--- src/rtl/cpu_mem_pkg.sv ---
// Shared types and constants for the cache/main-memory arbitration slice.
package cpu_mem_pkg;

  typedef enum logic [1:0] {
    IDLE    = 2'd0,
    I_FILL  = 2'd1,
    D_FILL  = 2'd2,
    D_WRITE = 2'd3
  } arb_state_t;

  localparam int BLK_OFF_W  = 4;
  localparam int WORD_IDX_W = 3;

  localparam logic REQ_I = 1'b0;
  localparam logic REQ_D = 1'b1;

endpackage

--- src/rtl/blk_fill_ctr.sv ---
// Issue (k) and return (r) word counters for one block fill; shared by both caches.
module blk_fill_ctr
  import cpu_mem_pkg::*;
#(
  parameter int WORDS_PER_BLK = 8
) (
  input  logic                  clk,
  input  logic                  rst,
  input  logic                  start,
  input  logic                  clear,
  input  logic                  ret,
  output logic                  issue_active,
  output logic [WORD_IDX_W-1:0] k,
  output logic [WORD_IDX_W-1:0] r,
  output logic                  last_ret,
  output logic                  ret_done
);

  localparam logic [WORD_IDX_W-1:0] LAST_IDX = WORD_IDX_W'(WORDS_PER_BLK - 1);

  logic                  issue_q;
  logic [WORD_IDX_W-1:0] k_q;
  logic [WORD_IDX_W-1:0] r_q;
  logic                  done_q;

  always_ff @(posedge clk) begin
    if (rst || clear) begin
      issue_q <= 1'b0;
      k_q     <= '0;
      r_q     <= '0;
      done_q  <= 1'b0;
    end else if (start) begin
      issue_q <= 1'b1;
      k_q     <= '0;
      r_q     <= '0;
      done_q  <= 1'b0;
    end else begin
      if (issue_q) begin
        if (k_q == LAST_IDX) issue_q <= 1'b0;
        else                 k_q     <= k_q + WORD_IDX_W'(1);
      end
      // Returns beyond the last word are dropped rather than wrapping r.
      if (ret && !done_q) begin
        if (r_q == LAST_IDX) done_q <= 1'b1;
        else                 r_q    <= r_q + WORD_IDX_W'(1);
      end
    end
  end

  assign issue_active = issue_q;
  assign k            = k_q;
  assign r            = r_q;
  assign last_ret     = (r_q == LAST_IDX);
  assign ret_done     = done_q;

endmodule

--- src/rtl/cache_mem_arbiter.sv ---
// Arbitrates the shared main-memory port between I-cache fills and D-cache
// fills/write-throughs; fill words are returned tagged with their block index.
module cache_mem_arbiter
  import cpu_mem_pkg::*;
#(
  parameter int ADDR_W        = 16,
  parameter int DATA_W        = 16,
  parameter int WORDS_PER_BLK = 8,
  parameter int MEM_LAT       = 4
) (
  input  logic                  clk,
  input  logic                  rst,
  input  logic                  i_req,
  input  logic [ADDR_W-1:0]     i_addr,
  input  logic                  d_req,
  input  logic                  d_wr,
  input  logic [ADDR_W-1:0]     d_addr,
  input  logic [DATA_W-1:0]     d_wdata,
  output logic                  i_grant,
  output logic                  d_grant,
  output logic [DATA_W-1:0]     fill_data,
  output logic [WORD_IDX_W-1:0] fill_idx,
  output logic                  i_data_vld,
  output logic                  d_data_vld,
  output logic                  i_fill_done,
  output logic                  d_fill_done,
  output logic                  d_wr_done,
  output logic                  mem_en,
  output logic                  mem_wr,
  output logic [ADDR_W-1:0]     mem_addr,
  output logic [DATA_W-1:0]     mem_wdata,
  input  logic [DATA_W-1:0]     mem_rdata,
  input  logic                  mem_rvld,
  output arb_state_t            dbg_state
);

  // Handshake: a requester raises *_req and holds it (with stable address/data)
  // until its done pulse; address/data are captured at the grant edge, and the
  // requester drops *_req in the cycle after done, which the arbiter spends in IDLE.

  if (MEM_LAT < 1 || WORDS_PER_BLK != (1 << WORD_IDX_W)) begin : g_param_chk
    $error("cache_mem_arbiter: unsupported MEM_LAT/WORDS_PER_BLK");
  end

  arb_state_t state_q, state_d;
  logic       last_grant_q, last_grant_d;
  logic       grant_i, grant_d;
  logic       wr_issued_q;
  logic       in_fill, ret_ok;

  logic [ADDR_W-BLK_OFF_W-1:0] base_q;
  logic [ADDR_W-1:0]           wr_addr_q;
  logic [DATA_W-1:0]           wr_data_q;

  logic                  issue_active, last_ret, ret_done;
  logic [WORD_IDX_W-1:0] k, r;

  logic unused_addr_bits;
  assign unused_addr_bits = ^{i_addr[BLK_OFF_W-1:0], d_addr[0]};

  assign in_fill = (state_q == I_FILL) || (state_q == D_FILL);
  assign ret_ok  = in_fill && mem_rvld && !ret_done;

  always_comb begin
    state_d      = state_q;
    last_grant_d = last_grant_q;
    grant_i      = 1'b0;
    grant_d      = 1'b0;
    case (state_q)
      IDLE: begin
        if (i_req && d_req) begin
          if (last_grant_q == REQ_I) grant_d = 1'b1;
          else                       grant_i = 1'b1;
        end else if (d_req) begin
          grant_d = 1'b1;
        end else if (i_req) begin
          grant_i = 1'b1;
        end
        if (grant_d) begin
          state_d      = d_wr ? D_WRITE : D_FILL;
          last_grant_d = REQ_D;
        end else if (grant_i) begin
          state_d      = I_FILL;
          last_grant_d = REQ_I;
        end
      end
      I_FILL, D_FILL: if (ret_ok && last_ret) state_d = IDLE;
      D_WRITE:        if (wr_issued_q) state_d = IDLE;
      default:        state_d = IDLE;
    endcase
  end

  always_ff @(posedge clk) begin
    if (rst) begin
      state_q      <= IDLE;
      last_grant_q <= REQ_I;
      base_q       <= '0;
      wr_addr_q    <= '0;
      wr_data_q    <= '0;
      wr_issued_q  <= 1'b0;
    end else begin
      state_q      <= state_d;
      last_grant_q <= last_grant_d;
      if (grant_i) base_q <= i_addr[ADDR_W-1:BLK_OFF_W];
      if (grant_d) begin
        base_q    <= d_addr[ADDR_W-1:BLK_OFF_W];
        wr_addr_q <= {d_addr[ADDR_W-1:1], 1'b0};
        wr_data_q <= d_wdata;
      end
      wr_issued_q <= (state_q == D_WRITE) && !wr_issued_q;
    end
  end

  blk_fill_ctr #(.WORDS_PER_BLK(WORDS_PER_BLK)) u_ctr (
    .clk          (clk),
    .rst          (rst),
    .start        (grant_i || (grant_d && !d_wr)),
    .clear        (ret_ok && last_ret),
    .ret          (in_fill && mem_rvld),
    .issue_active (issue_active),
    .k            (k),
    .r            (r),
    .last_ret     (last_ret),
    .ret_done     (ret_done)
  );

  always_comb begin
    mem_en    = 1'b0;
    mem_wr    = 1'b0;
    mem_addr  = '0;
    mem_wdata = '0;
    if (in_fill && issue_active) begin
      mem_en   = 1'b1;
      mem_addr = {base_q, k, 1'b0};
    end else if (state_q == D_WRITE && !wr_issued_q) begin
      mem_en    = 1'b1;
      mem_wr    = 1'b1;
      mem_addr  = wr_addr_q;
      mem_wdata = wr_data_q;
    end
  end

  assign i_grant     = (state_q == I_FILL);
  assign d_grant     = (state_q == D_FILL) || (state_q == D_WRITE);
  assign fill_data   = ret_ok ? mem_rdata : '0;
  assign fill_idx    = ret_ok ? r : '0;
  assign i_data_vld  = ret_ok && (state_q == I_FILL);
  assign d_data_vld  = ret_ok && (state_q == D_FILL);
  assign i_fill_done = i_data_vld && last_ret;
  assign d_fill_done = d_data_vld && last_ret;
  assign d_wr_done   = (state_q == D_WRITE) && wr_issued_q;
  assign dbg_state   = state_q;

endmodule

--- config.mk ---
export PLATFORM = asap7
export DESIGN_NAME = cache_mem_arbiter
export DESIGN_NICKNAME = d
export VERILOG_FILES = /design/src/rtl/cpu_mem_pkg.sv /design/src/rtl/blk_fill_ctr.sv /design/src/rtl/cache_mem_arbiter.sv
export SDC_FILE = /design/constraint.sdc
export NUM_CORES = 1
export LEC_CHECK = 0
export ABC_CLOCK_PERIOD_IN_PS = 344
export BUFFER_PORTS_ARGS = -buffer_cell BUFx2_ASAP7_75t_R
export CELL_PAD_IN_SITES_DETAIL_PLACEMENT = 0
export CELL_PAD_IN_SITES_GLOBAL_PLACEMENT = 1
export CORE_UTILIZATION = 41
export CORNER = TC
export CTS_CLUSTER_SIZE = 8
export DETAILED_ROUTE_END_ITERATION = 6
export GPL_ROUTABILITY_DRIVEN = 0
export GPL_TIMING_DRIVEN = 1
export PLACE_DENSITY_LB_ADDON = 0.25
export SLEW_MARGIN = 20
export SYNTH_ARGS = -nofsm -noshare
export SYNTH_HDL_FRONTEND = slang
export SYNTH_SLANG_ARGS = --single-unit
export TNS_END_PERCENT = 30
--- constraint.sdc ---
# times in ps, capacitances in fF
create_clock -name clk -period 344 [get_ports clk]
set_input_delay 17.2 -clock clk [delete_from_list [all_inputs] [get_ports clk]]
set_output_delay 17.2 -clock clk [all_outputs]
set_load 2 [all_outputs]
==> impl_metrics.tcl, run 1 <==
set metrics [dict create \
    status "complete, no violations" \
    syn_nets 382 \
    yosysUniqueCellTypes 29 \
    vias 3414 \
    yosys.area.top_type_share_pct 37.4 \
    netlist_instances 312 \
    p_total_w 0.000550 \
    fin_tns_setup_ps 0 \
    synth_common_cells "DFFHQNx1, AND2x2, NOR2x1" \
    clock_latency_ps 57 \
    synth_flop_cell "DFFHQNx1" \
    remaining_drc_errors 0 \
    netlist_area_um2 42.9 \
    synth_compound_area_share_pct 27.7 \
    cts_tree "done" \
    reg2reg_slack_ps 52 \
    synth_xor_area_share_pct 0.748 \
    power_per_cell_area_nw_per_um2 9450 \
    dr.first_iter.drc_count 64 \
    hold_class "input port to flop" \
    synth_adder_area_share_pct 0 \
    htreeDepth 2 \
    drive_gt1_share_pct 63.0 \
    cp-start-kind "flop" \
    cts.sinks 55 \
    vias_per_cell 6.01 \
    rsz0062_at_grt "false" \
    crit_type "flop to primary output" \
    clk_pin_slew_ps 45 \
    cp-end-kind "primary output" \
    root_buffer "BUFx2" \
    start_util_pct 42.3 \
    nets 563 \
    hold_slack_ps 2.40 \
    worstPathArrival_ps 307 \
    num_io_pins 132 \
    grt_pass1_vias 3451 \
    core-area_um2 101 \
    required_ps 327 \
    period_share_pct 94.3 \
    drv_cap 0 \
    yosys.area_share.simple_pct 27.1 \
    die-area_um2 149 \
    yosysMostFrequentCell "DFFHQNx1" \
    fmax_mhz 3080 \
    synthTopCellsByArea "DFFHQNx1, AND2x2, NOR2x1" \
    yosysTopAreaCell "DFFHQNx1" \
    clk_path_buf_depth 2 \
    numCtsBuffers 5 \
    avgSynthCellArea_um2 0.137 \
    grt_pass1_wl_mm 1.54 \
    drt_wl_total_um 951 \
    maxSlewHeadroom_pct 57.9 \
    worst_pin_slew_ps 135 \
    drv_slew 0 \
    skew_ps 5.09 \
    die_width_um 12.2 \
    synthArstFlopShare_pct 0 \
    routedWlPerCell_um 1.67 \
    ys_seq_area_share_pct 37.4 \
    finalSetupViolCount 0 \
    grt_overflow 0 \
    die_y_um 12.2 \
    first_pass_iters 2 \
    synth-warning-count 1 \
    cp_max_fo 16 \
    ys_ff_latch 55 \
    cts_setup_buffers 0 \
    synth_comb_area_leader "compound AO/OA/AOI/OAI gates" \
    area_delta_synth_final_pct 35.8 \
    grt_max_degree 39 \
    ir_worst_vdd_v 0.00280 \
    place_hpwl_um 654 \
    port_buffers 125 \
    postRouteAntennaNets 0 \
    n_antenna_cell 0 \
    std_cell_rows 37 \
    fin_crit_ps 325 \
    grt.total_usage_pct 7.73 \
    hold_viol 0 \
    power_leakage_nw 51.1 \
]
-- worst max-delay path: stages (launching register included) --
cell      delay, ps
DFFHQNx2         84
XNOR2x2          50
OR2x2            57
OAI22x1          26
BUFx2            27
-- power by group --
| group | internal (W) | total, W | switching, W |
|---|---|---|---|
| Clock | 0.0000328 | 0.0000887 | 0.0000560 |
| Sequential | 0.000231 | 0.000259 | 0.0000276 |
| Combinational | 0.000104 | 0.000202 | 0.0000982 |
| Total | 0.000368 | 0.000550 | 0.000182 |
-- layout by cell type, fill, tap and decap left out --
| cell | netlist | final |
|---|---|---|
| AND2x2 | 38 | 38 |
| AND2x4 | 6 | 6 |
| AND3x1 | 3 | 3 |
| AND4x1 | 3 | 3 |
| AO211x2 | 1 | 1 |
| AO21x1 | 1 | 1 |
| AOI211x1 | 1 | 1 |
| AOI21x1 | 16 | 16 |
| AOI22x1 | 1 | 1 |
| BUFx10 | 0 | 1 |
| BUFx2 | 15 | 204 |
| BUFx3 | 6 | 2 |
| BUFx6f | 3 | 2 |
| DFFHQNx1 | 55 | 53 |
| DFFHQNx2 | 0 | 2 |
| INVx1 | 13 | 13 |
| NAND2x1 | 24 | 24 |
| NAND2x2 | 1 | 1 |
| NOR2x1 | 38 | 38 |
| OA211x2 | 22 | 22 |
| OA21x2 | 14 | 14 |
| OA31x2 | 13 | 13 |
| OAI21x1 | 3 | 3 |
| OAI22x1 | 15 | 15 |
| OR2x2 | 3 | 3 |
| OR3x1 | 7 | 7 |
| OR4x1 | 4 | 4 |
| TIELOx1 | 1 | 1 |
| XNOR2x2 | 2 | 2 |
-- metal layers --
metal / vias to the layer above / routed length, µm / global-route usage (%)
M5: 0 / 62 / 3.43
M7: - / 0 / 0
M4: 80 / 86 / 2.70
M3: 189 / 444 / 15.1
M6: 0 / 0 / 0
M1: 1419 / - / -
M2: 1726 / 357 / 16.6
-- metrics by stage --
step / cell area, µm² / util [%] / worst slack (ps) / std cells
final: 58.2 / 57.4 / 19.5 / 568
after global routing: 58.2 / 57.4 / 5.24 / 568
after CTS: 57.7 / 56.9 / 2.92 / 562
after detailed placement: 52.2 / 51.5 / 66.9 / 488
after global placement: 52.2 / 51.5 / 66.6 / 488
after floorplan: 42.9 / - / 115 / 312
-- flip-flops by register name, summed over array words and instances, names as in the netlist --
signal              cells
wr_data_q              16
dbg_state               2
wr_issued_q             1
u_ctr.ret_done          1
u_ctr.k                 3
u_ctr.r                 3
last_grant_q            1
wr_addr_q              15
u_ctr.issue_active      1
base_q                 12
-- repair_timing --
| item | CTS | global route |
|---|---|---|
| hold buffers | 66 | 6 |
| endpoints found under the setup margin | 0 | 31 |
| gates resized for setup | 0 | 2 |
| endpoints found under the hold margin | 44 | 6 |
-- cell type report --
| type | instances | area, µm² |
|---|---|---|
| multi-input cells | 216 | 23.8 |
| inverters | 13 | 0.569 |
| tie cells | 1 | 0.0437 |
| well taps | 74 | 2.16 |
| flip-flops and latches | 55 | 16.1 |
| fillers | 537 | 43.2 |
| repair buffers | 201 | 14.8 |
| clock buffers | 8 | 0.714 |
-- worst paths after layout --
check	startpoint	endpoint	cells past startpoint
min reg2reg	u_ctr.r[2]	u_ctr.r[2]	1
min	d_req	u_ctr.r[2]	4
max reg2reg	dbg_state[1]	base_q[7]	4
max	dbg_state[1]	mem_addr[12]	4
-- logic make-up after synthesis --
group | Yosys count
other cells | 1
buf+inv | 40
simple gates | 127
xor+xnor | 2
flops | 55
compound gates | 87
Power figures use the tool's default switching activity.
==> inputs of run 2 (changes only) <==
--- a/config.mk
+++ b/config.mk
@@ -5,17 +5,19 @@
 export SDC_FILE = /design/constraint.sdc
 export NUM_CORES = 1
 export LEC_CHECK = 0
-export ABC_CLOCK_PERIOD_IN_PS = 344
+export ABC_AREA = 1
+export ABC_CLOCK_PERIOD_IN_PS = 280
 export BUFFER_PORTS_ARGS = -buffer_cell BUFx2_ASAP7_75t_R
 export CELL_PAD_IN_SITES_DETAIL_PLACEMENT = 0
 export CELL_PAD_IN_SITES_GLOBAL_PLACEMENT = 1
-export CORE_UTILIZATION = 41
+export CORE_UTILIZATION = 34
 export CORNER = TC
 export CTS_CLUSTER_SIZE = 8
 export DETAILED_ROUTE_END_ITERATION = 6
 export GPL_ROUTABILITY_DRIVEN = 0
 export GPL_TIMING_DRIVEN = 1
 export PLACE_DENSITY_LB_ADDON = 0.25
+export RECOVER_POWER = 50
 export SLEW_MARGIN = 20
 export SYNTH_ARGS = -nofsm -noshare
 export SYNTH_HDL_FRONTEND = slang
==> constraint.sdc (replaced) <==
# times in ps, capacitances in fF
create_clock -name clk -period 280 [get_ports clk]
set_input_delay 14 -clock clk [delete_from_list [all_inputs] [get_ports clk]]
set_output_delay 14 -clock clk [all_outputs]
set_load 2 [all_outputs]
==> impl_metrics.tcl, run 2 <==
set metrics [dict create \
    cp-end-kind "primary output" \
    die_width_um 13.5 \
    violations "setup timing" \
    cp_max_fo 6 \
    synthTopCellsByArea "DFFHQNx1, NOR2x1, AO21x1" \
    root_buffer "BUFx4" \
    avgSynthCellArea_um2 0.123 \
    std_cell_rows 42 \
    grt_pass1_wl_mm 1.70 \
    worst_path_max_delay_cell "DFFHQNx1" \
    finalSetupViolCount 11 \
    required_ps 266 \
    placed_cells 567 \
    fin_tns_setup_ps -15.0 \
    ys_seq_area_share_pct 35.5 \
    cp-start-kind "flop" \
    routedWlPerCell_um 1.55 \
    largest_register "wr_data_q" \
    rsz0062_at_grt "true" \
    num_io_pins 132 \
    start_util_pct 34.8 \
    htreeDepth 2 \
    mostFrequentLayoutCell "BUFx2" \
    drv_cap 0 \
    maxSlewHeadroom_pct 69.6 \
    synth_flop_cell "DFFHQNx1" \
    skew_ps 4.43 \
    netlist_instances 368 \
    period_share_pct 101 \
    power_leakage_nw 60.1 \
    clk_path_buf_depth 2 \
    status "finished, violations left" \
    clock_latency_ps 59 \
    crit_type "flop to primary output" \
    first_pass_iters 3 \
    yosys.area.top_type_share_pct 35.5 \
    fmax_mhz 3550 \
    power_per_cell_area_nw_per_um2 15100 \
    grt.total_usage_pct 7.10 \
    area_delta_synth_final_pct 45.2 \
    place_hpwl_um 772 \
    ys_ff_latch 55 \
    r2r_end "wr_data_q[5]" \
    grt_overflow 0 \
    crit_family "buffers and inverters" \
    vias 3781 \
    hold_class "input port to flop" \
    reg2reg_slack_ps 2 \
    grt_pass1_vias 3862 \
    cts.sinks 55 \
    max_stage_delay_ps 60 \
    core-area_um2 130 \
    largest_reg_flops 16 \
    instances_no_fill 675 \
    yosysUniqueCellTypes 27 \
    cp_num_buf_inv 4 \
    dr.first_iter.drc_count 48 \
    drt_wl_total_mm 1.05 \
    postRouteAntennaNets 0 \
    synth-warning-count 1 \
    synth_common_cells "NOR2x1, AO21x1, DFFHQNx1" \
    reg2regPathDepth 7 \
    cpMostUsedCell "BUFx3" \
    cts_tree "done" \
    clk_pin_slew_ps 31 \
    hold_start "d_wdata[7]" \
    dp_slack_ps 24.1 \
    n_antenna_cell 0 \
    die_y_um 13.5 \
    drv_slew 0 \
    setup_ws_ps -1.99 \
    final_cell_mix "BUFx2, NOR2x1, AO21x1" \
    grt_max_degree 26 \
    worstHoldEndpoint "wr_data_q[7]" \
    fin_crit_ps 282 \
    yosysMostFrequentCell "NOR2x1" \
    syn_nets 438 \
    synthArstFlopShare_pct 0 \
    crit_chain "BUFx3 > XNOR2x1 > NOR2x1 > INVx2 > BUFx6f > OAI22x1 > BUFx3" \
    yosysTopAreaCell "DFFHQNx1" \
    hold_depth 5 \
    hold_viol 0 \
    remaining_drc_errors 0 \
    vias_per_cell 5.60 \
    port_buffers 125 \
    netlist_area_um2 45.2 \
    top_regs "wr_data_q (16), wr_addr_q (15), base_q (12)" \
    worstPathArrival_ps 268 \
    ir_worst_vdd_v 0.00405 \
    nets 660 \
    die-area_um2 183 \
    r2r_start "dbg_state[1]" \
    numCtsBuffers 5 \
    drive_gt1_share_pct 46.4 \
    worst_pin_slew_ps 97.3 \
]
## run 2: kinds of logic (layout without fill, tap and decap cells)
group           count (synthesis)  count (layout)  share of synthesized area, %
xor+xnor                        4               4                          1.45
buf+inv                        59             282                          8.81
simple gates                  134             134                          27.2
other cells                     1               1                        0.0968
flops                          55              55                          35.5
compound gates                115             115                          26.9
## run 2: final cells by class
type / count / area (µm²)
Tie cell: 1 / 0.0437
Sequential cell: 55 / 16.1
Fill cell: 697 / 64.2
Clock inverter: 1 / 0.102
Clock buffer: 7 / 0.700
Multi-Input combinational cell: 253 / 25.2
Timing Repair Buffer: 244 / 19.7
Tap cell: 84 / 2.45
Inverter: 30 / 1.39
## run 2: how the worst max path moves through the flow
stage | from | end | slack (ps) | cells after the start
2_1_floorplan | dbg_state[0] | wr_data_q[1] | 67 | 7
3_3_place_gp | dbg_state[1] | base_q[11] | 23 | 7
3_5_place_dp | dbg_state[1] | base_q[2] | 24 | 7
4_1_cts | dbg_state[0] | mem_addr[5] | -7 | 7
5_1_grt | dbg_state[0] | mem_addr[5] | -16 | 7
6_report | dbg_state[0] | mem_addr[5] | -2 | 7
## run 2: worst min-delay path, delay by kind of cell
kind / cells / cell delay [ps]
buf+inv: 3 / 49
simple gates: 2 / 21
## run 2: stage by stage
step | hold WS [ps] | power [W] | util [%] | instance area, µm²
finish | 5.76 | 0.000987 | 50.5 | 65.6
floorplan | 22.6 | 0.000738 | - | 45.2
global route | 3.80 | 0.00103 | 50.5 | 65.6
CTS | 4.29 | 0.000986 | 49.8 | 64.7
global placement | 40.6 | 0.000822 | 43.3 | 56.1
detailed placement | 40.8 | 0.000825 | 43.3 | 56.1
## run 2: routing by layer
layer	wire length (µm)	GRT usage, %	up-vias	part of all wire (%)
M4	118	3.84	44	11
M5	45	2.19	0	4.3
M7	0	0	-	0
M2	423	15.0	1913	40
M6	0	0	0	0
M1	-	-	1637	-
M3	459	13.8	187	44
## run 2: report_power, final
group	switching [W]	internal, W	total, W
sequential	0.0000419	0.000323	0.000364
combinational	0.000275	0.000229	0.000503
clock	0.0000745	0.0000450	0.000120
total	0.000391	0.000596	0.000987
## run 2: what timing repair did
item / in CTS / in global routing
gates resized for setup: 26 / 38
setup endpoints to repair: 51 / 54
cloned: 1 / 0
endpoints found under the hold margin: 46 / 0
setup buffers: 4 / 2
pin swaps: 0 / 20
hold buffers: 93 / 0
==> inputs of run 3 (changes only) <==
--- a/config.mk
+++ b/config.mk
@@ -8,9 +8,9 @@
 export ABC_AREA = 1
 export ABC_CLOCK_PERIOD_IN_PS = 280
 export BUFFER_PORTS_ARGS = -buffer_cell BUFx2_ASAP7_75t_R
-export CELL_PAD_IN_SITES_DETAIL_PLACEMENT = 0
-export CELL_PAD_IN_SITES_GLOBAL_PLACEMENT = 1
-export CORE_UTILIZATION = 34
+export CELL_PAD_IN_SITES_DETAIL_PLACEMENT = 2
+export CELL_PAD_IN_SITES_GLOBAL_PLACEMENT = 2
+export CORE_UTILIZATION = 27
 export CORNER = TC
 export CTS_CLUSTER_SIZE = 8
 export DETAILED_ROUTE_END_ITERATION = 6
==> impl_metrics.tcl, run 3 (synthesized netlist as in run 2, its figures left out) <==
set metrics [dict create \
    crit_type "flop to primary output" \
    start_util_pct 27.6 \
    multi_input_area_um2 25.0 \
    required_ps 266 \
    setup.worst_path.start "dbg_state[1]" \
    worst_path_max_delay_cell "DFFHQNx2" \
    stdcell_area_um2 66.8 \
    p_total_w 0.00106 \
    grt_max_degree 26 \
    grt_pass1_vias 4290 \
    grt_pass1_wl_mm 2.16 \
    drt_wl_total_mm 1.33 \
    cts_tree "done" \
    finalSetupViolCount 23 \
    place_hpwl_um 893 \
    maxSlewHeadroom_pct 72.0 \
    vias_per_cell 5.75 \
    fin_crit_ps 289 \
    grt.total_usage_pct 7.48 \
    vias 4004 \
    power_per_cell_area_nw_per_um2 15800 \
    largest_reg_flops 16 \
    power_leakage_nw 61.1 \
    reg2regPathDepth 8 \
    cp_num_buf_inv 3 \
    clock_latency_ps 61 \
    num_io_pins 132 \
    clk_pin_slew_ps 30 \
    die-area_um2 223 \
    mostFrequentLayoutCell "BUFx2" \
    clk_path_buf_depth 2 \
    status "finished, violations left" \
    place_area_um2 56.1 \
    n_antenna_cell 0 \
    reg2reg_slack_ps -0.9 \
    drv_cap 0 \
    die_y_um 14.9 \
    dr.first_iter.drc_count 56 \
    r2r_start "dbg_state[1]" \
    max_stage_delay_ps 77 \
    area_delta_synth_final_pct 47.9 \
    switchingPower_w 0.000411 \
    rsz0062_at_grt "true" \
    period_share_pct 103 \
    nets 671 \
    worstPathArrival_ps 275 \
    postRouteAntennaNets 0 \
    intPower_w 0.000647 \
    worstSetupPathDepth 5 \
    clkPwrFrac_pct 15.1 \
    remaining_drc_errors 0 \
    crit_chain "BUFx6f > XOR2x2 > BUFx6f > AND3x1 > BUFx3" \
    port_buffers 125 \
    seqCellArea_um2 16.1 \
    numCtsBuffers 5 \
    p_sw_share_pct 38.8 \
    std_cell_rows 47 \
    routedWlPerCell_um 1.92 \
    top_regs "wr_data_q (16), wr_addr_q (15), base_q (12)" \
    skew_ps 3.54 \
    fmax_mhz 3460 \
    p_seq_share_pct 34.6 \
    root_buffer "BUFx4" \
    first_pass_iters 2 \
    crit_family "flip-flops" \
    cts.sinks 55 \
    hold_class "input port to flop" \
    endpoint "fill_data[2]" \
    setup_ws_ps -9.09 \
    die_width_um 14.9 \
    final_cell_mix "BUFx2, NOR2x1, BUFx3" \
    ir_worst_vdd_v 0.00329 \
    cp-end-kind "primary output" \
    cp_max_fo 8 \
    worst_pin_slew_ps 89.6 \
    htreeDepth 2 \
    r2r_end "base_q[5]" \
    cpMostUsedCell "BUFx6f" \
    cp-start-kind "flop" \
    core-area_um2 164 \
    violations "setup timing" \
    hold_start "d_wr" \
    grt_overflow 0 \
    hold_viol 0 \
    largest_register "wr_data_q" \
    drv_slew 0 \
    pwr-share-comb_pct 50.2 \
    fill_cells 1091 \
    drive_gt1_share_pct 47.0 \
]
## run 3: changes by cell type in the layout (fill, tap and decap cells not counted), sizes merged
cell / change
BUF: +11
## run 3: metal layers
metal  GRT usage (%)  wire length, µm
M7                 0                0
M6                 0                0
M3              14.8              626
M2              15.8              536
M5              1.97               46
M4              3.81              124
## run 3: worst register-to-register path, stage delays in order, from the launching register on
cell and delay, ps:
DFFHQNx2 77, BUFx3 27, AND2x2 25, AND2x2 28
INVx4 25, BUFx4f 45, NAND2x1 14, AOI21x1 13
BUFx2 20
## run 3: layout make-up
type	instances	area share [%]
Multi-Input combinational cell	253	37.5
Timing Repair Buffer	254	30.2
Sequential cell	55	24.0
Tap cell	94	4.10
Inverter	30	2.16
Clock buffer	8	1.77
Timing Repair inverter	1	0.153
Tie cell	1	0.0655
## run 3: power by group through the flow
stage	clock network [W]	logic, W	registers [W]
2_1_floorplan	0	0.000372	0.000366
3_3_place_gp	0	0.000444	0.000376
3_5_place_dp	0	0.000449	0.000378
4_1_cts	0.000165	0.000545	0.000366
5_1_grt	0.000172	0.000563	0.000371
6_report	0.000160	0.000532	0.000367
## run 3: repair_timing
| action | CTS | global route |
|---|---|---|
| pin swaps | 18 | 11 |
| setup endpoints to repair | 53 | 63 |
| gates resized for setup | 60 | 6 |
| endpoints found under the hold margin | 43 | 0 |
| setup buffers | 10 | 0 |
| gates cloned | 3 | 0 |
| hold buffers | 100 | 0 |
## run 3: worst min path at each step
stage,endpoint,slack [ps],depth (start not counted)
after floorplan,wr_addr_q[1],23,2
after global placement,wr_data_q[5],41,3
after detailed placement,wr_data_q[3],41,3
after CTS,dbg_state[0],1,5
after global routing,wr_data_q[11],2,5
final,dbg_state[0],3,5
## run 3: per-stage QoR
step	TNS, ps	setup WS (ps)	cells	hold WS (ps)	utilization [%]
2_1_floorplan	0	67.1	368	22.6	-
3_3_place_gp	0	21.2	575	40.6	34.3
3_5_place_dp	0	16.3	575	41.1	34.3
4_1_cts	-218	-10.5	696	1.19	40.8
5_1_grt	-880	-21.8	696	1.81	40.8
6_report	-137	-9.09	696	2.71	40.8
